===== src/rtl/updown_counter_pkg.sv =====
// Shared types for the parametrised up/down counter.
package updown_counter_pkg;

  typedef enum logic {
    DIR_DOWN = 1'b0,
    DIR_UP   = 1'b1
  } dir_e;

  typedef enum logic {
    MODE_WRAP = 1'b0,
    MODE_SAT  = 1'b1
  } mode_e;

  localparam int unsigned WIDTH_MAX = 32;

endpackage


===== src/rtl/ud_next_calc.sv =====
// Combinational next-count and overflow/underflow event calculation.
module ud_next_calc
  import updown_counter_pkg::*;
#(
  parameter int unsigned WIDTH  = 8,
  parameter int unsigned STEP_W = 4
) (
  input  logic [WIDTH-1:0]  i_count,
  input  logic [STEP_W-1:0] i_step,
  input  dir_e              i_dir,
  input  mode_e             i_mode,
  input  logic [WIDTH-1:0]  i_min,
  input  logic [WIDTH-1:0]  i_max,
  output logic [WIDTH-1:0]  o_next,
  output logic              o_ovf_evt,
  output logic              o_unf_evt
);

  logic [WIDTH:0]   w_count_x;
  logic [WIDTH:0]   w_step_x;
  logic [WIDTH:0]   w_min_x;
  logic [WIDTH:0]   w_max_x;
  logic [WIDTH:0]   w_sum;
  logic [WIDTH:0]   w_floor;
  logic [WIDTH-1:0] w_diff;

  // One guard bit keeps sum/floor from aliasing back into range.
  assign w_count_x = {1'b0, i_count};
  assign w_step_x  = {{(WIDTH + 1 - STEP_W){1'b0}}, i_step};
  assign w_min_x   = {1'b0, i_min};
  assign w_max_x   = {1'b0, i_max};
  assign w_sum     = w_count_x + w_step_x;
  assign w_floor   = w_min_x + w_step_x;
  assign w_diff    = i_count - w_step_x[WIDTH-1:0];

  always_comb begin
    o_next    = i_count;
    o_ovf_evt = 1'b0;
    o_unf_evt = 1'b0;
    if (i_dir == DIR_UP) begin
      if (w_sum <= w_max_x) begin
        o_next = w_sum[WIDTH-1:0];
      end else begin
        o_ovf_evt = 1'b1;
        o_next    = (i_mode == MODE_SAT) ? i_max : i_min;
      end
    end else begin
      if (w_count_x < w_floor) begin
        o_unf_evt = 1'b1;
        o_next    = (i_mode == MODE_SAT) ? i_min : i_max;
      end else begin
        o_next = w_diff;
      end
    end
  end

endmodule


===== src/rtl/updown_counter_n.sv =====
// Parametrised up/down counter with runtime bounds, step, load/clear and wrap/saturate.
module updown_counter_n
  import updown_counter_pkg::*;
#(
  parameter int unsigned      WIDTH   = 8,
  parameter int unsigned      STEP_W  = 4,
  parameter logic [WIDTH-1:0] RST_VAL = '0
) (
  input  logic              clk,
  input  logic              rst,
  input  logic              enable,
  input  logic              up_down,
  input  logic [STEP_W-1:0] step,
  input  logic              sat_mode,
  input  logic [WIDTH-1:0]  min_val,
  input  logic [WIDTH-1:0]  max_val,
  input  logic              clr,
  input  logic              load,
  input  logic [WIDTH-1:0]  load_val,
  output logic [WIDTH-1:0]  count,
  output logic              ovf,
  output logic              unf,
  output logic              at_max,
  output logic              at_min,
  output logic              cfg_err
);

  logic [WIDTH-1:0] r_count;
  logic             r_ovf;
  logic             r_unf;
  logic [WIDTH-1:0] w_next;
  logic             w_ovf_evt;
  logic             w_unf_evt;
  logic             w_count_en;
  dir_e             w_dir;
  mode_e            w_mode;

  assign w_dir      = up_down  ? DIR_UP   : DIR_DOWN;
  assign w_mode     = sat_mode ? MODE_SAT : MODE_WRAP;
  assign cfg_err    = (min_val > max_val);
  assign w_count_en = enable && !cfg_err && (step != '0);

  ud_next_calc #(
    .WIDTH  (WIDTH),
    .STEP_W (STEP_W)
  ) u_next_calc (
    .i_count   (r_count),
    .i_step    (step),
    .i_dir     (w_dir),
    .i_mode    (w_mode),
    .i_min     (min_val),
    .i_max     (max_val),
    .o_next    (w_next),
    .o_ovf_evt (w_ovf_evt),
    .o_unf_evt (w_unf_evt)
  );

  always_ff @(posedge clk or posedge rst) begin
    if (rst) begin
      r_count <= RST_VAL;
      r_ovf   <= 1'b0;
      r_unf   <= 1'b0;
    end else if (clr) begin
      r_count <= min_val;
      r_ovf   <= 1'b0;
      r_unf   <= 1'b0;
    end else if (load) begin
      r_count <= load_val;
      r_ovf   <= 1'b0;
      r_unf   <= 1'b0;
    end else if (w_count_en) begin
      r_count <= w_next;
      r_ovf   <= w_ovf_evt;
      r_unf   <= w_unf_evt;
    end else begin
      r_ovf   <= 1'b0;
      r_unf   <= 1'b0;
    end
  end

  assign count  = r_count;
  assign ovf    = r_ovf;
  assign unf    = r_unf;
  assign at_max = (r_count == max_val);
  assign at_min = (r_count == min_val);

endmodule


===== config.mk =====
export PLATFORM = asap7
export DESIGN_NAME = updown_counter_n
export DESIGN_NICKNAME = d
export VERILOG_FILES = /design/src/rtl/updown_counter_pkg.sv /design/src/rtl/ud_next_calc.sv /design/src/rtl/updown_counter_n.sv
export SDC_FILE = /design/constraint.sdc
export NUM_CORES = 1
export LEC_CHECK = 0
export CORE_MARGIN = 2
export CORE_UTILIZATION = 35
export CORNER = WC
export DETAILED_ROUTE_END_ITERATION = 6
export DONT_BUFFER_PORTS = 1
export PLACE_DENSITY = 0.63
export SLEW_MARGIN = 25
export SYNTH_ARGS = -nofsm -noshare
export SYNTH_HDL_FRONTEND = slang
export SYNTH_HIERARCHICAL = 1
export SYNTH_MINIMUM_KEEP_SIZE = 0
export SYNTH_SLANG_ARGS = --single-unit
export TNS_END_PERCENT = 5

===== constraint.sdc =====
# times in ps, capacitances in fF
create_clock -name clk -period 1020 [get_ports clk]
set_input_delay 204 -clock clk [delete_from_list [all_inputs] [get_ports clk]]
set_output_delay 204 -clock clk [all_outputs]
set_load 0.5 [all_outputs]

===== asap7_excerpts/config.mk =====
# From asap7/config.mk (excerpt)
# The design's config.mk overrides what is set with ?=.
export DONT_USE_CELLS          = *x1p*_ASAP7* *xp*_ASAP7*
export DONT_USE_CELLS          += SDF* ICG*
export MIN_ROUTING_LAYER       ?= M2
export MIN_CLK_ROUTING_LAYER   ?= M4
export MAX_ROUTING_LAYER       ?= M7

===== asap7_excerpts/tech.lef =====
# From asap7/lef/asap7_tech_1x_201209.lef (excerpt)
LAYER M1
  TYPE ROUTING ;
  DIRECTION VERTICAL ;
  PITCH 0.036 ;
  WIDTH 0.018 ;
END M1
LAYER M2
  TYPE ROUTING ;
  DIRECTION HORIZONTAL ;
  WIDTH 0.018 ;
  PITCH 0.045 0.036 ;
END M2
LAYER M3
  TYPE ROUTING ;
  DIRECTION VERTICAL ;
  PITCH 0.036 ;
  WIDTH 0.018 ;
END M3
LAYER M4
  TYPE ROUTING ;
  DIRECTION HORIZONTAL ;
  PITCH 0.048 ;
  WIDTH 0.024 ;
END M4
LAYER M5
  TYPE ROUTING ;
  DIRECTION VERTICAL ;
  PITCH 0.048 ;
  WIDTH 0.024 ;
END M5
LAYER M6
  TYPE ROUTING ;
  DIRECTION HORIZONTAL ;
  PITCH 0.064 ;
  WIDTH 0.032 ;
END M6
LAYER M7
  TYPE ROUTING ;
  DIRECTION VERTICAL ;
  PITCH 0.064 ;
  WIDTH 0.032 ;
  TYPE ROUTING ;
  DIRECTION VERTICAL ;
END M7
# From asap7/lef/asap7sc7p5t_28_R_1x_220121a.lef (excerpt)
SITE asap7sc7p5t
  CLASS CORE ;
  SIZE 0.054 BY 0.270 ;
END asap7sc7p5t

===== asap7_excerpts/setRC.tcl =====
# From asap7/setRC.tcl (excerpt)
# Resistance in kohm and capacitance in fF, per um of wire. Final timing uses extracted values instead.
set_layer_rc -layer M2 -resistance 4.62311E-02 -capacitance 1.84542E-01
set_layer_rc -layer M3 -resistance 3.63251E-02 -capacitance 1.53955E-01
set_layer_rc -layer M4 -resistance 2.03083E-02 -capacitance 1.89434E-01
set_layer_rc -layer M5 -resistance 1.93005E-02 -capacitance 1.71593E-01
set_layer_rc -layer M6 -resistance 1.18619E-02 -capacitance 1.76146E-01
set_layer_rc -layer M7 -resistance 1.25311E-02 -capacitance 1.47030E-01
set_wire_rc -signal -resistance 3.23151E-02 -capacitance 1.73323E-01
set_wire_rc -clock -resistance 5.13971E-02 -capacitance 1.44549E-01

===== asap7_excerpts/cells.lib =====
/* Parts of the Liberty data used for synthesis and timing (excerpt, values as in the source).
   Cells: for some kinds of gate, the type with the most total area after synthesis of the first
   run. It also covers part of the worst setup path after synthesis of the first run. Delay tables
   are given for some arcs of that path, cut to the rows and columns near its slews and loads.
   Further tables are examples, with their first few index points only. Units and nominal
   conditions, the same in each file, are given once. Other cells, attributes and tables are
   omitted. */
/* asap7/lib/NLDM/asap7sc7p5t_AO_RVT_SS_nldm_211120.lib.gz */
library (asap7sc7p5t_AO_RVT_SS_nldm_211120) {
  delay_model : table_lookup;
  capacitive_load_unit (1,ff);
  leakage_power_unit : "1pW";
  time_unit : "1ps";
  voltage_unit : "1V";
  input_threshold_pct_fall : 50;
  input_threshold_pct_rise : 50;
  nom_temperature : 100;
  nom_voltage : 0.63;
  output_threshold_pct_fall : 50;
  output_threshold_pct_rise : 50;
  slew_lower_threshold_pct_fall : 10;
  slew_lower_threshold_pct_rise : 10;
  slew_upper_threshold_pct_fall : 90;
  slew_upper_threshold_pct_rise : 90;
  operating_conditions (PVT_0P63V_100C) {
    process : 1;
    temperature : 100;
    voltage : 0.63;
  }
  cell (AO21x1_ASAP7_75t_R) {
    area : 0.08748;
    leakage_power () {
      value : 1595.57;
    }
    pin (Y) {
      direction : output;
      function : "(A1 * A2) + (B)";
      max_capacitance : 46.08;
    }
    pin (A1) {
      direction : input;
      capacitance : 0.514506;
    }
    pin (A2) {
      direction : input;
      capacitance : 0.528252;
    }
    pin (B) {
      direction : input;
      capacitance : 0.529141;
    }
  }
}
/* asap7/lib/NLDM/asap7sc7p5t_INVBUF_RVT_SS_nldm_220122.lib.gz */
library (asap7sc7p5t_INVBUF_RVT_SS_nldm_211120) {
  lu_table_template (delay_template_7x7_x1) {
    variable_1 : input_net_transition;
    variable_2 : total_output_net_capacitance;
  }
  cell (INVx1_ASAP7_75t_R) {
    area : 0.04374;
    pin (Y) {
      direction : output;
      function : "!A";
      max_capacitance : 46.08;
      timing () {
        related_pin : "A";
        timing_sense : negative_unate;
        timing_type : combinational;
        cell_fall (delay_template_7x7_x1) {
          index_1 ("5, 10, 20, 40, 80, 160");
          index_2 ("0.72, 1.44");
          values ( \
            "8.10077, 11.6397", \
            "10.0385, 13.475", \
            "13.3213, 17.2632", \
            "17.9629, 23.5335", \
            "24.2246, 32.2549", \
            "32.7812, 43.8698" \
          );
        }
      }
    }
    pin (A) {
      direction : input;
      capacitance : 0.578766;
    }
  }
}
/* asap7/lib/NLDM/asap7sc7p5t_OA_RVT_SS_nldm_211120.lib.gz */
library (asap7sc7p5t_OA_RVT_SS_nldm_211120) {
  lu_table_template (delay_template_7x7_x1) {
    variable_1 : input_net_transition;
    variable_2 : total_output_net_capacitance;
  }
  cell (OA211x2_ASAP7_75t_R) {
    area : 0.11664;
    pin (Y) {
      direction : output;
      function : "(A1 * B * C) + (A2 * B * C)";
      max_capacitance : 92.16;
      timing () {
        related_pin : "A2";
        timing_sense : positive_unate;
        timing_type : combinational;
        cell_fall (delay_template_7x7_x1) {
          index_1 ("5, 10, 20");
          index_2 ("1.44, 2.88");
          values ( \
            "48.666, 54.7872", \
            "50.0065, 56.1222", \
            "52.4528, 58.554" \
          );
        }
      }
    }
    pin (A1) {
      direction : input;
      capacitance : 0.452518;
    }
    pin (A2) {
      direction : input;
      capacitance : 0.481403;
    }
    pin (B) {
      direction : input;
      capacitance : 0.364942;
    }
    pin (C) {
      direction : input;
      capacitance : 0.375156;
    }
  }
}
/* asap7/lib/NLDM/asap7sc7p5t_SEQ_RVT_SS_nldm_220123.lib */
library (asap7sc7p5t_SEQ_RVT_SS_nldm_220123) {
  power_lut_template (passive_power_template_7x1) {
    variable_1 : input_transition_time;
  }
  cell (DFFASRHQNx1_ASAP7_75t_R) {
    area : 0.37908;
    leakage_power () {
      value : 4004.39;
    }
    pin (QN) {
      direction : output;
      function : "IQN";
      max_capacitance : 46.08;
    }
    pin (CLK) {
      direction : input;
      capacitance : 0.433982;
      internal_power () {
        when : "(!D * !RESETN * !SETN * !QN)";
        rise_power (passive_power_template_7x1) {
          index_1 ("5, 10");
          values ( \
            "0.212268, 0.210696" \
          );
        }
      }
    }
    pin (D) {
      direction : input;
      capacitance : 0.527811;
    }
    pin (RESETN) {
      direction : input;
      capacitance : 0.704025;
    }
    pin (SETN) {
      direction : input;
      capacitance : 1.02641;
    }
    ff (IQN,IQNN) {
      clear : "!SETN";
      clocked_on : "CLK";
      next_state : "!D";
      preset : "!RESETN";
    }
  }
}
/* asap7/lib/NLDM/asap7sc7p5t_SIMPLE_RVT_SS_nldm_211120.lib.gz */
library (asap7sc7p5t_SIMPLE_RVT_SS_nldm_211120) {
  lu_table_template (delay_template_7x7_x1) {
    variable_1 : input_net_transition;
    variable_2 : total_output_net_capacitance;
  }
  power_lut_template (power_template_7x7_x1) {
    variable_1 : input_transition_time;
    variable_2 : total_output_net_capacitance;
  }
  cell (AND2x2_ASAP7_75t_R) {
    area : 0.08748;
    leakage_power () {
      value : 2258.46;
    }
    pin (Y) {
      direction : output;
      function : "(A * B)";
      max_capacitance : 92.16;
      timing () {
        related_pin : "A";
        timing_sense : positive_unate;
        timing_type : combinational;
        cell_fall (delay_template_7x7_x1) {
          index_1 ("10, 20, 40, 80");
          index_2 ("1.44, 2.88");
          values ( \
            "31.3607, 36.1011", \
            "34.9035, 39.6551", \
            "42.3114, 47.0452", \
            "54.4402, 59.4088" \
          );
        }
      }
    }
    pin (A) {
      direction : input;
      capacitance : 0.447496;
    }
    pin (B) {
      direction : input;
      capacitance : 0.490388;
    }
  }
  cell (OR3x1_ASAP7_75t_R) {
    area : 0.08748;
    pin (Y) {
      direction : output;
      function : "(A) + (B) + (C)";
      max_capacitance : 46.08;
      timing () {
        related_pin : "B";
        timing_sense : positive_unate;
        timing_type : combinational;
        cell_rise (delay_template_7x7_x1) {
          index_1 ("20, 40, 80");
          index_2 ("1.44, 2.88");
          values ( \
            "30.1148, 39.5454", \
            "36.0823, 45.5107", \
            "43.9924, 53.4886" \
          );
        }
      }
    }
    pin (A) {
      direction : input;
      capacitance : 0.549179;
    }
    pin (B) {
      direction : input;
      capacitance : 0.510903;
    }
    pin (C) {
      direction : input;
      capacitance : 0.511424;
    }
  }
  cell (XOR2x2_ASAP7_75t_R) {
    area : 0.16038;
    leakage_power () {
      value : 3291.53;
    }
    pin (Y) {
      direction : output;
      function : "(A * !B) + (!A * B)";
      max_capacitance : 92.16;
      internal_power () {
        related_pin : "B";
        when : "!A";
        rise_power (power_template_7x7_x1) {
          index_1 ("5, 10, 20");
          index_2 ("1.44, 2.88, 5.76");
          values ( \
            "0.156537, 0.161325, 0.166706", \
            "0.155576, 0.160171, 0.165596", \
            "0.154277, 0.158689, 0.164011" \
          );
        }
      }
    }
    pin (A) {
      direction : input;
      capacitance : 0.847255;
    }
    pin (B) {
      direction : input;
      capacitance : 0.901156;
    }
  }
}

# The excerpt's cells in the synthesized netlist of the first run
[synth_cell_usage] cell="DFFASRHQNx1" n=10 area_um2=3.791
[synth_cell_usage] cell="XOR2x2" n=21 area_um2=3.368
[synth_cell_usage] cell="AND2x2" n=38 area_um2=3.324
[synth_cell_usage] cell="AO21x1" n=36 area_um2=3.149
[synth_cell_usage] cell="INVx1" n=59 area_um2=2.581
[synth_cell_usage] cell="OR3x1" n=24 area_um2=2.100
[synth_cell_usage] cell="OA211x2" n=17 area_um2=1.983
[synth_cell_usage] cell="other types (37)" n=211 area_um2=26.084
[synth_cell_usage] cell="all cells" n=416 area_um2=46.379

# Worst setup path after synthesis of the first run, arc by arc
# OpenSTA, ideal clock, no wires.
[synth_path_start] path_type="input-to-reg" input_arrival_ps=204.0
[synth_arcs] cell="BUFx4f" arc="A->Y" edge_in_out="fall->fall" input_slew_ps=0.0 load_cap_fF=5.43 cell_delay_ps=28.5 t_out_ps=232.5
[synth_arcs] cell="AND2x2" arc="A->Y" edge_in_out="fall->fall" input_slew_ps=20.8 load_cap_fF=1.40 cell_delay_ps=35.1 t_out_ps=267.5
[synth_arcs] cell="FAx1" arc="CI->CON" edge_in_out="fall->rise" input_slew_ps=16.3 load_cap_fF=1.97 cell_delay_ps=47.4 t_out_ps=315.0
[synth_arcs] cell="INVx1" arc="A->Y" edge_in_out="rise->fall" input_slew_ps=93.5 load_cap_fF=0.88 cell_delay_ps=27.6 t_out_ps=342.6
[synth_arcs] cell="MAJx2" arc="C->Y" edge_in_out="fall->fall" input_slew_ps=29.9 load_cap_fF=3.28 cell_delay_ps=54.9 t_out_ps=397.4
[synth_arcs] cell="OAI21x1" arc="A2->Y" edge_in_out="fall->rise" input_slew_ps=30.0 load_cap_fF=2.62 cell_delay_ps=33.6 t_out_ps=431.0
[synth_arcs] cell="OR3x1" arc="C->Y" edge_in_out="rise->rise" input_slew_ps=50.2 load_cap_fF=2.25 cell_delay_ps=44.5 t_out_ps=475.5
[synth_arcs] cell="FAx1" arc="CI->SN" edge_in_out="rise->fall" input_slew_ps=37.5 load_cap_fF=1.23 cell_delay_ps=80.8 t_out_ps=556.3
[synth_arcs] cell="OA211x2" arc="B->Y" edge_in_out="fall->fall" input_slew_ps=57.6 load_cap_fF=1.41 cell_delay_ps=71.1 t_out_ps=627.5
[synth_arcs] cell="AOI22x1" arc="B2->Y" edge_in_out="fall->rise" input_slew_ps=24.4 load_cap_fF=1.44 cell_delay_ps=27.3 t_out_ps=654.7
[synth_arcs] cell="OR3x1" arc="B->Y" edge_in_out="rise->rise" input_slew_ps=36.6 load_cap_fF=2.73 cell_delay_ps=43.6 t_out_ps=698.3
[synth_arcs] cell="AO21x1" arc="A1->Y" edge_in_out="rise->rise" input_slew_ps=43.6 load_cap_fF=4.37 cell_delay_ps=57.8 t_out_ps=756.0
[synth_arcs] cell="AO221x1" arc="B1->Y" edge_in_out="rise->rise" input_slew_ps=67.9 load_cap_fF=0.38 cell_delay_ps=49.2 t_out_ps=805.3
[synth_arcs] cell="AO32x1" arc="A2->Y" edge_in_out="rise->rise" input_slew_ps=17.6 load_cap_fF=0.59 cell_delay_ps=34.9 t_out_ps=840.2
[synth_arcs] cell="BUFx3" arc="A->Y" edge_in_out="rise->rise" input_slew_ps=19.8 load_cap_fF=0.58 cell_delay_ps=24.8 t_out_ps=865.0
[synth_arcs] cell="INVx1" arc="A->Y" edge_in_out="rise->fall" input_slew_ps=9.9 load_cap_fF=0.48 cell_delay_ps=8.9 t_out_ps=873.9
[synth_arcs] cell="OA211x2" arc="A2->Y" edge_in_out="fall->fall" input_slew_ps=8.1 load_cap_fF=0.53 cell_delay_ps=45.6 t_out_ps=919.5
[synth_arcs] cell="AO21x1" arc="B->Y" edge_in_out="fall->fall" input_slew_ps=19.8 load_cap_fF=2.03 cell_delay_ps=42.7 t_out_ps=962.2
[synth_arcs] cell="NOR3x1" arc="C->Y" edge_in_out="fall->rise" input_slew_ps=27.8 load_cap_fF=0.55 cell_delay_ps=22.1 t_out_ps=984.3
[synth_arcs] cell="OR3x1" arc="A->Y" edge_in_out="rise->rise" input_slew_ps=33.8 load_cap_fF=0.53 cell_delay_ps=26.9 t_out_ps=1011.2
[synth_path_end] t_arrival_ps=1011.2 required_time_ps=985.9 path_slack_ps=-25.3

==> results.json, run 1 <==
{
  "status": "completed",
  "grt_pass1_vias": 3436,
  "wl_per_cell_um": 2.42,
  "multiInputGateArea_um2": 38.1,
  "cts_root_buf": "BUFx4",
  "fp.dieH_um": 15.5,
  "r2r_cells": 20,
  "wl_m2_um": 468,
  "numPortBuffers": 0,
  "ys_warn_count": 33,
  "grt_pass1_wl_um": 1890,
  "cts_resized": 0,
  "hold_viol": 0,
  "ys_seq_area_share_pct": 8.17,
  "grt_usage_pct": 6.05,
  "cts.sinks": 10,
  "seq_area_um2": 3.79,
  "cts_buffers": 3,
  "path_cells": "INVx1 > AND2x4 > FAx1 > INVx1 > MAJx2 > OAI21x1 > OR3x1 > FAx1 > BUFx2 > AND2x2 > AOI22x1 > OR5x1 > AND2x2 > AO32x1 > AO211x2 > INVx1 > OA211x2 > AO21x1 > NOR3x1 > OR3x1",
  "slowest_stage": "DFFASRHQNx1",
  "max-cap-violations": 0,
  "netlist_instances": 416,
  "synth_seq_cells": 10,
  "cts_tree": "built",
  "io_pins": 48,
  "cpPeakStageDelay_ps": 122,
  "synth.area.top_cells": "DFFASRHQNx1 8.2%, XOR2x2 7.3%, AND2x2 7.2%",
  "reg2reg_to": "count[3]",
  "path_clk_slew_ps": 24,
  "ys.flop_type": "DFFASRHQNx1",
  "clockBufferDepth": 2,
  "setup_tns_ps": 0,
  "drc": 0,
  "post_cts.repair.setup_buffers": 0,
  "initial_utilization_pct": 35.7,
  "htree_levels": 1,
  "rsz0062_at_grt": "no",
  "start_kind": "register",
  "netlist.top_cell.by_area": "DFFASRHQNx1",
  "place_area_um2": 48.5,
  "cp_max_fo": 8,
  "area_growth_pct": 5.60,
  "dp.cells": 506,
  "drt_iter0_markers": 95,
  "synth_cell_types": 44,
  "crit_type": "register to register",
  "rows": 42,
  "wl_m3_um": 570,
  "vias": 3849,
  "chipWidth_um": 15.5,
  "synthTopCellsByCount": "59 x INVx1, 38 x AND2x2, 36 x AO21x1",
  "avgViaCountPerCell": 7.55,
  "p_leak_nw": 464,
  "rr_startpoint": "count[0]",
  "synthesis.area_um2": 46.4,
  "diodes": 0,
  "r2r_setup_slack_ps": 64,
  "required_ps": 1083,
  "final_max_slew_viol_count": 0,
  "core_area_um2": 130,
  "relSlewSlack_pct": 37.0,
  "ir_drop_v": 0.000766,
  "gp_congestion": 0.585,
  "m4_length_um": 157,
  "cp_data_arrival_time_ps": 1020,
  "gr-total-overflow": 0,
  "synth_top_area_share_pct": 8.17,
  "nets": 469,
  "crit_path_end_kind": "register",
  "fin_skew_ps": 2.44,
  "avgSynthCellArea_um2": 0.111,
  "cp_common_cell": "INVx1",
  "fill_cells": 636,
  "clock_latency_ps": 69,
  "die-area_um2": 241,
  "dr.pass1.iters": 4,
  "drive_above_1_share_pct": 39.0,
  "p_total_w": 0.000103,
  "min_period_ps": 956,
  "drt-total-wl_um": 1230,
  "tightest_slew_ps": 202,
  "cts_hold_buf": 0,
  "fin_crit_sh_pct": 93.8,
  "fin_cells": 510,
  "setup_viol": 0,
  "max_freq_mhz": 1050,
  "drtAntennaViolNets": 0,
  "dp_hpwl_um": 1020,
  "power_density_nw_per_um2": 2100,
  "grt_max_degree": 21,
  "async_flop_share_pct": 100,
  "design_area_um2": 49.0,
  "synth.most_common_cell": "INVx1",
  "hp-class": "input pin to async pin"
}
worst max path at each step:
| stage | to | slack, ps | cells after the start | start |
|---|---|---|---|---|
| floorplan | count[2] | -9 | 20 | step[0] |
| CTS | count[2] | 67 | 20 | count[0] |
| detailed placement | count[2] | 24 | 19 | step[0] |
| global placement | count[1] | 30 | 19 | step[0] |
| global route | count[2] | 31 | 20 | count[0] |
| finish | count[3] | 64 | 20 | count[0] |
worst max-delay path: cells and delay by family (launching register included):
family,cells,cell delay [ps]
adder cells (fa/ha/maj),3,141
flip-flops,1,122
AND/OR/NAND/NOR,7,363
AO/OA/AOI/OAI,6,203
buffers and inverters,4,119
placed cells by master (no fill, tap or decap), types with 11 or more instances in the layout:
master | Yosys | final
AND2x2 | 38 | 37
AND4x1 | 15 | 15
AO21x1 | 36 | 35
BUFx2 | 10 | 15
INVx1 | 59 | 59
NAND2x1 | 24 | 24
OA211x2 | 17 | 17
OA21x2 | 23 | 23
OAI21x1 | 11 | 11
OR2x2 | 12 | 12
OR3x1 | 24 | 24
XNOR2x1 | 12 | 12
XNOR2x2 | 12 | 12
XOR2x2 | 21 | 21
flip-flops by register name (all words and copies together), names as in the netlist:
signal,cells
count,8
ovf,1
unf,1
layer usage:
layer	track usage, %	up-vias	share of wire (%)
M1	-	1427	-
M2	13.9	2106	38
M3	11.6	296	46
M4	2.70	20	13
M5	1.24	0	3.0
M6	0	0	0
M7	0	-	0
where the power goes:
group / internal [W] / total (W) / switching [W]
combinational: 0.0000435 / 0.0000815 / 0.0000376
sequential: 0.00000938 / 0.0000116 / 0.00000218
clock: 0.00000668 / 0.00000997 / 0.00000328
per-stage QoR:
stage | hold WS [ps] | utilization, % | worst slack (ps)
6_report | 138 | 37.7 | 63.5
5_1_grt | 145 | 37.7 | 30.7
4_1_cts | 141 | 37.7 | 66.7
3_5_place_dp | 165 | 37.4 | 24.1
3_3_place_gp | 165 | 37.4 | 30.1
2_1_floorplan | 157 | - | -9.22
cell type report:
class / count / area share (%)
clock buffers: 4 / 0.982
inverters: 60 / 5.39
multi-input cells: 327 / 77.8
flip-flops and latches: 10 / 7.74
well taps: 84 / 5.00
tie cells: 10 / 0.893
repair buffers: 15 / 2.23
kinds of logic (layout without fill, tap and decap cells):
logic type      count (synthesis)  after routing  share of synthesized area [%]
simple gates                  152            152                           31.8
compound gates                115            115                           28.8
buf+inv                        78             79                           9.78
xor+xnor                       45             45                           15.9
fa+ha+maj                      15             15                           5.34
flops                          10             10                           8.17
other cells                     1             10                         0.0943
Power figures use the tool's default switching activity.
==> inputs of run 2 (changes only) <==
CORE_MARGIN = 1   (was 2)
==> run 2 against run 1 <==
Effect of this change:
- final area down 0.12%
- hold slack improved by 1.4 ps
- die area is 24% lower
- first-iteration DRC count rose by 31%
- global-route usage grew 1.9 points
- routed wire length decreased by 2.1%
- cell count shrank 0.20%
- register-to-register slack got worse by 13 ps
- clock skew rose by 0.31 ps
- critical endpoint is now count[4]
==> results.json, run 2 (synthesis gave the netlist of run 1 again) <==
{
  "crit_path_end_kind": "register",
  "crit_end": "count[4]",
  "wl_per_cell_um": 2.37,
  "wl_m2_um": 479,
  "numPortBuffers": 0,
  "htree_levels": 1,
  "vias": 3883,
  "area_growth_pct": 5.47,
  "min_period_ps": 969,
  "dp_hpwl_um": 966,
  "fin_crit_sh_pct": 95.0,
  "grt_max_degree": 21,
  "io_pins": 48,
  "cts_buffers": 3,
  "layout_common_cells": "59 x INVx1, 37 x AND2x2, 35 x AO21x1",
  "relSlewSlack_pct": 34.1,
  "final_max_slew_viol_count": 0,
  "wl_m3_um": 566,
  "setup_ws_ps": 50.8,
  "crit_type": "register to register",
  "p_leak_nw": 464,
  "cts.sinks": 10,
  "r2r_cells": 20,
  "chipWidth_um": 13.5,
  "post_cts.repair.setup_buffers": 0,
  "gp_congestion": 0.574,
  "drtAntennaViolNets": 0,
  "rsz0062_at_grt": "no",
  "initial_utilization_pct": 35.7,
  "fin_skew_ps": 2.76,
  "ir_drop_v": 0.000743,
  "status": "completed",
  "max-cap-violations": 0,
  "clockBufferDepth": 2,
  "setup_viol": 0,
  "drive_above_1_share_pct": 39.1,
  "drt-total-wl_um": 1210,
  "die-area_um2": 183,
  "cts_tree": "built",
  "grt_usage_pct": 7.96,
  "tightest_slew_ps": 211,
  "start_kind": "register",
  "cts_root_buf": "BUFx4",
  "p_total_w": 0.000103,
  "fp.dieH_um": 13.5,
  "dr.pass1.iters": 4,
  "grt_pass1_wl_um": 1830,
  "setup_tns_ps": 0,
  "startpoint": "count[0]",
  "gr-total-overflow": 0,
  "r2r_setup_slack_ps": 51,
  "nets": 468,
  "cp_max_fo": 4,
  "max_freq_mhz": 1030,
  "avgViaCountPerCell": 7.63,
  "cp_data_arrival_time_ps": 1011,
  "path_clk_slew_ps": 25,
  "final_common_cell": "INVx1",
  "required_ps": 1061,
  "clock_latency_ps": 70,
  "power_density_nw_per_um2": 2100,
  "drc": 0,
  "rr_startpoint": "count[0]",
  "hold_viol": 0,
  "reg2reg_to": "count[4]",
  "rows": 42,
  "grt_pass1_vias": 3449,
  "diodes": 0,
  "largest_reg_flops": 8,
  "core_area_um2": 130,
  "pre_cts_slack_ps": -7.94,
  "m4_length_um": 131,
  "drt_iter0_markers": 124,
  "hp-class": "input pin to async pin"
}
==> run 2: cell types whose count changed in the layout (fill, tap and decap cells not counted), sizes merged <==
cell / change
BUF: -1
==> run 2: final cells by class <==
type | instances | area, µm²
clock buffer | 4 | 0.481
multi-input combinational | 327 | 38.1
sequential | 10 | 3.79
tap | 84 | 2.45
fill | 659 | 80.9
inverter | 60 | 2.64
timing repair buffer | 14 | 1.02
tie | 10 | 0.437
==> run 2: worst max-delay path, stage by stage (launching register included) <==
cell         delay [ps]
DFFASRHQNx1         115
INVx1                39
AND2x4               38
FAx1                 38
INVx1                22
MAJx2                41
OAI21x1              19
OR3x1                55
FAx1                 96
OA211x2              87
AO32x1               49
AND3x1               30
AO21x2               48
BUFx2                39
AND4x1               31
AOI211x1             27
INVx1                17
OA211x2              48
AO21x1               44
NOR3x1               24
OR3x1                30
==> run 2: repair_timing <==
action | CTS | global route
gates resized for setup | 0 | 1
hold buffers | 0 | 0
endpoints found under the setup margin | 0 | 6
==> run 2: routing by layer <==
layer  track usage [%]  part of all wire [%]  vias to the layer above
M7                   0                     0                        -
M6                   0                     0                        0
M5                1.22                   2.6                        0
M4                2.27                    11                       25
M3                15.8                    47                      272
M2                19.2                    40                     2158
M1                   -                     -                     1428
==> run 2: per-stage QoR <==
| step | cell area (µm²) | utilization [%] | hold WS (ps) | cells |
|---|---|---|---|---|
| after floorplan | 46.9 | - | 157 | 425 |
| after global placement | 48.4 | 37.3 | 164 | 505 |
| after detailed placement | 48.4 | 37.3 | 166 | 505 |
| after CTS | 48.9 | 37.7 | 142 | 509 |
| after global routing | 48.9 | 37.7 | 143 | 509 |
| final | 48.9 | 37.7 | 140 | 509 |
==> run 2: power by group <==
| group | total [W] | internal [W] | leakage [nW] | switching, W |
|---|---|---|---|---|
| Combinational | 0.0000811 | 0.0000434 | 432 | 0.0000373 |
| Sequential | 0.0000115 | 0.00000937 | 24.1 | 0.00000207 |
| Clock | 0.0000103 | 0.00000669 | 8.25 | 0.00000362 |
==> run 2: worst min path at each step <==
stage | startpoint | end | slack [ps] | cells after the start
after floorplan | count[0] | count[0] | 157 | 3
after global placement | count[3] | count[3] | 164 | 3
after detailed placement | count[3] | count[3] | 166 | 3
after CTS | rst | count[5] | 142 | 1
after global routing | rst | count[6] | 143 | 1
final | rst | unf | 140 | 1
==> inputs of run 3 (changes only) <==
MAX_ROUTING_LAYER = M5   (was not set)
RECOVER_POWER = 50   (was not set)
==> run 3 against run 2 <==
Effect of this change:
- die area stayed put
- register-to-register slack hardly changed
- routed wire length is 0.75% lower
- maximum frequency hardly changed
- combinational power is 0.5% higher
- power is 0.28% higher
- count of clock-buffer cells in the layout stayed put
- critical path type unchanged
==> results.json, run 3 (synthesis gave the netlist of run 1 again) <==
{
  "core_area_um2": 130,
  "hp-class": "input pin to async pin",
  "drtAntennaViolNets": 0,
  "fin_cells": 510,
  "fin_crit_sh_pct": 95.1,
  "fp.dieH_um": 13.5,
  "grt_pass1_vias": 3447,
  "initial_utilization_pct": 35.7,
  "required_ps": 1064,
  "path_cells": "INVx1 > AND2x4 > FAx1 > INVx1 > MAJx2 > OAI21x1 > OR3x1 > FAx1 > OA211x2 > AOI22x1 > OR5x1 > AND5x1 > AO21x1 > AO211x2 > INVx1 > OA211x2 > AO21x1 > NOR3x1 > OR3x1",
  "max-cap-violations": 0,
  "p_int_w": 0.0000595,
  "crit_path_end_kind": "register",
  "hold_viol": 0,
  "dp_hpwl_um": 967,
  "area_growth_pct": 5.60,
  "crit_type": "register to register",
  "cpPeakStageDelay_ps": 115,
  "wl_m3_um": 568,
  "grt_max_degree": 21,
  "wl_per_cell_um": 2.35,
  "p_switching_w": 0.0000432,
  "largest_reg_flops": 8,
  "gr-total-overflow": 0,
  "avgViaCountPerCell": 7.55,
  "p_comb_share_pct": 78.9,
  "die-area_um2": 183,
  "gp_congestion": 0.651,
  "post_cts.repair.setup_buffers": 0,
  "p_total_w": 0.000103,
  "diodes": 0,
  "min_period_ps": 970,
  "rsz0062_at_grt": "no",
  "ir_drop_v": 0.000796,
  "cp_max_fo": 9,
  "layout_common_cells": "59 x INVx1, 37 x AND2x2, 35 x AO21x1",
  "start_kind": "register",
  "slowest_stage": "DFFASRHQNx1",
  "m4_length_um": 131,
  "cts_buffers": 3,
  "worst_hold_slack_ps": 141,
  "cts_tree": "built",
  "drc": 0,
  "dr.pass1.iters": 3,
  "final_common_cell": "INVx1",
  "htree_levels": 1,
  "wl_m2_um": 468,
  "numPortBuffers": 0,
  "dp.cells": 506,
  "p_leak_nw": 465,
  "cp_common_cell": "INVx1",
  "clkPwrFrac_pct": 10.0,
  "setup_viol": 0,
  "max_freq_mhz": 1030,
  "fill_cells": 651,
  "swShare_pct": 41.8,
  "cts_resized": 0,
  "vias": 3851,
  "seqPwrFrac_pct": 11.1,
  "tightest_slew_ps": 202,
  "drt-total-wl_um": 1200,
  "cp_data_arrival_time_ps": 1014,
  "clockBufferDepth": 2,
  "clock_latency_ps": 69,
  "drive_above_1_share_pct": 39.0,
  "chipWidth_um": 13.5,
  "cts.sinks": 10,
  "final_max_slew_viol_count": 0,
  "cts_hold_buf": 0,
  "grt_usage_pct": 10.3,
  "grt_pass1_wl_um": 1820,
  "fin_skew_ps": 2.45,
  "status": "completed",
  "drt_iter0_markers": 85,
  "relSlewSlack_pct": 36.8,
  "rows": 42,
  "path_clk_slew_ps": 25,
  "io_pins": 48,
  "nets": 469,
  "power_density_nw_per_um2": 2110,
  "cts_root_buf": "BUFx4"
}
[run 3: changes by cell type in the layout (fill, tap and decap cells not counted), sizes merged]
cell,change
BUF,+1
[run 3: power by group through the flow]
| stage | Combinational (W) | Clock [W] | Sequential (W) |
|---|---|---|---|
| 6_report | 0.0000815 | 0.0000103 | 0.0000114 |
| 5_1_grt | 0.0000851 | 0.0000106 | 0.0000116 |
| 4_1_cts | 0.0000812 | 0.0000102 | 0.0000114 |
| 3_5_place_dp | 0.0000809 | 0 | 0.0000116 |
| 3_3_place_gp | 0.0000803 | 0 | 0.0000116 |
| 2_1_floorplan | 0.0000748 | 0 | 0.0000112 |
[run 3: worst paths after layout]
| path | start | end | slack (ps) | depth (start not counted) |
|---|---|---|---|---|
| min in group clk | up_down | ovf | 162 | 2 |
| max in group asynchronous | rst | count[2] | 850 | 1 |
| worst min register to register | count[3] | count[3] | 166 | 3 |
| worst min-delay path | rst | count[5] | 141 | 1 |
| worst max-delay path | count[0] | count[1] | 50 | 19 |
| worst max register to register | count[0] | count[1] | 50 | 19 |
[run 3: layout make-up]
type | count | area, µm² | share of cell area, %
timing repair buffer | 15 | 1.09 | 2.23
sequential | 10 | 3.79 | 7.74
tie | 10 | 0.437 | 0.893
multi-input combinational | 327 | 38.1 | 77.8
tap | 84 | 2.45 | 5.00
inverter | 60 | 2.64 | 5.39
clock buffer | 4 | 0.481 | 0.982
[run 3: per-layer routing]
layer	share of wire, %	track usage [%]	vias to the layer above
M6	0	-	0
M7	0	-	-
M3	47	15.9	254
M5	2.5	0.946	0
M4	11	2.58	26
M1	-	-	1433
M2	39	18.8	2138
[run 3: worst max-delay path, delay by kind of cell, from the launching register on]
kind / cells / cell delay (ps)
and+or+nand+nor: 6 / 297
buffers and inverters: 3 / 73
DFF: 1 / 115
AOI/OAI and AO/OA: 7 / 291
adders and majority gates: 3 / 166
[run 3: per-stage QoR]
step / worst slack [ps] / TNS (ps) / util (%) / instance area [µm²]
6_report: 50.1 / 0 / 37.7 / 49.0
5_1_grt: 15.5 / 0 / 37.7 / 49.0
4_1_cts: 55.7 / 0 / 37.7 / 49.0
3_5_place_dp: 6.66 / 0 / 37.4 / 48.5
3_3_place_gp: 30.4 / 0 / 37.4 / 48.5
2_1_floorplan: -9.22 / -23.8 / - / 46.9
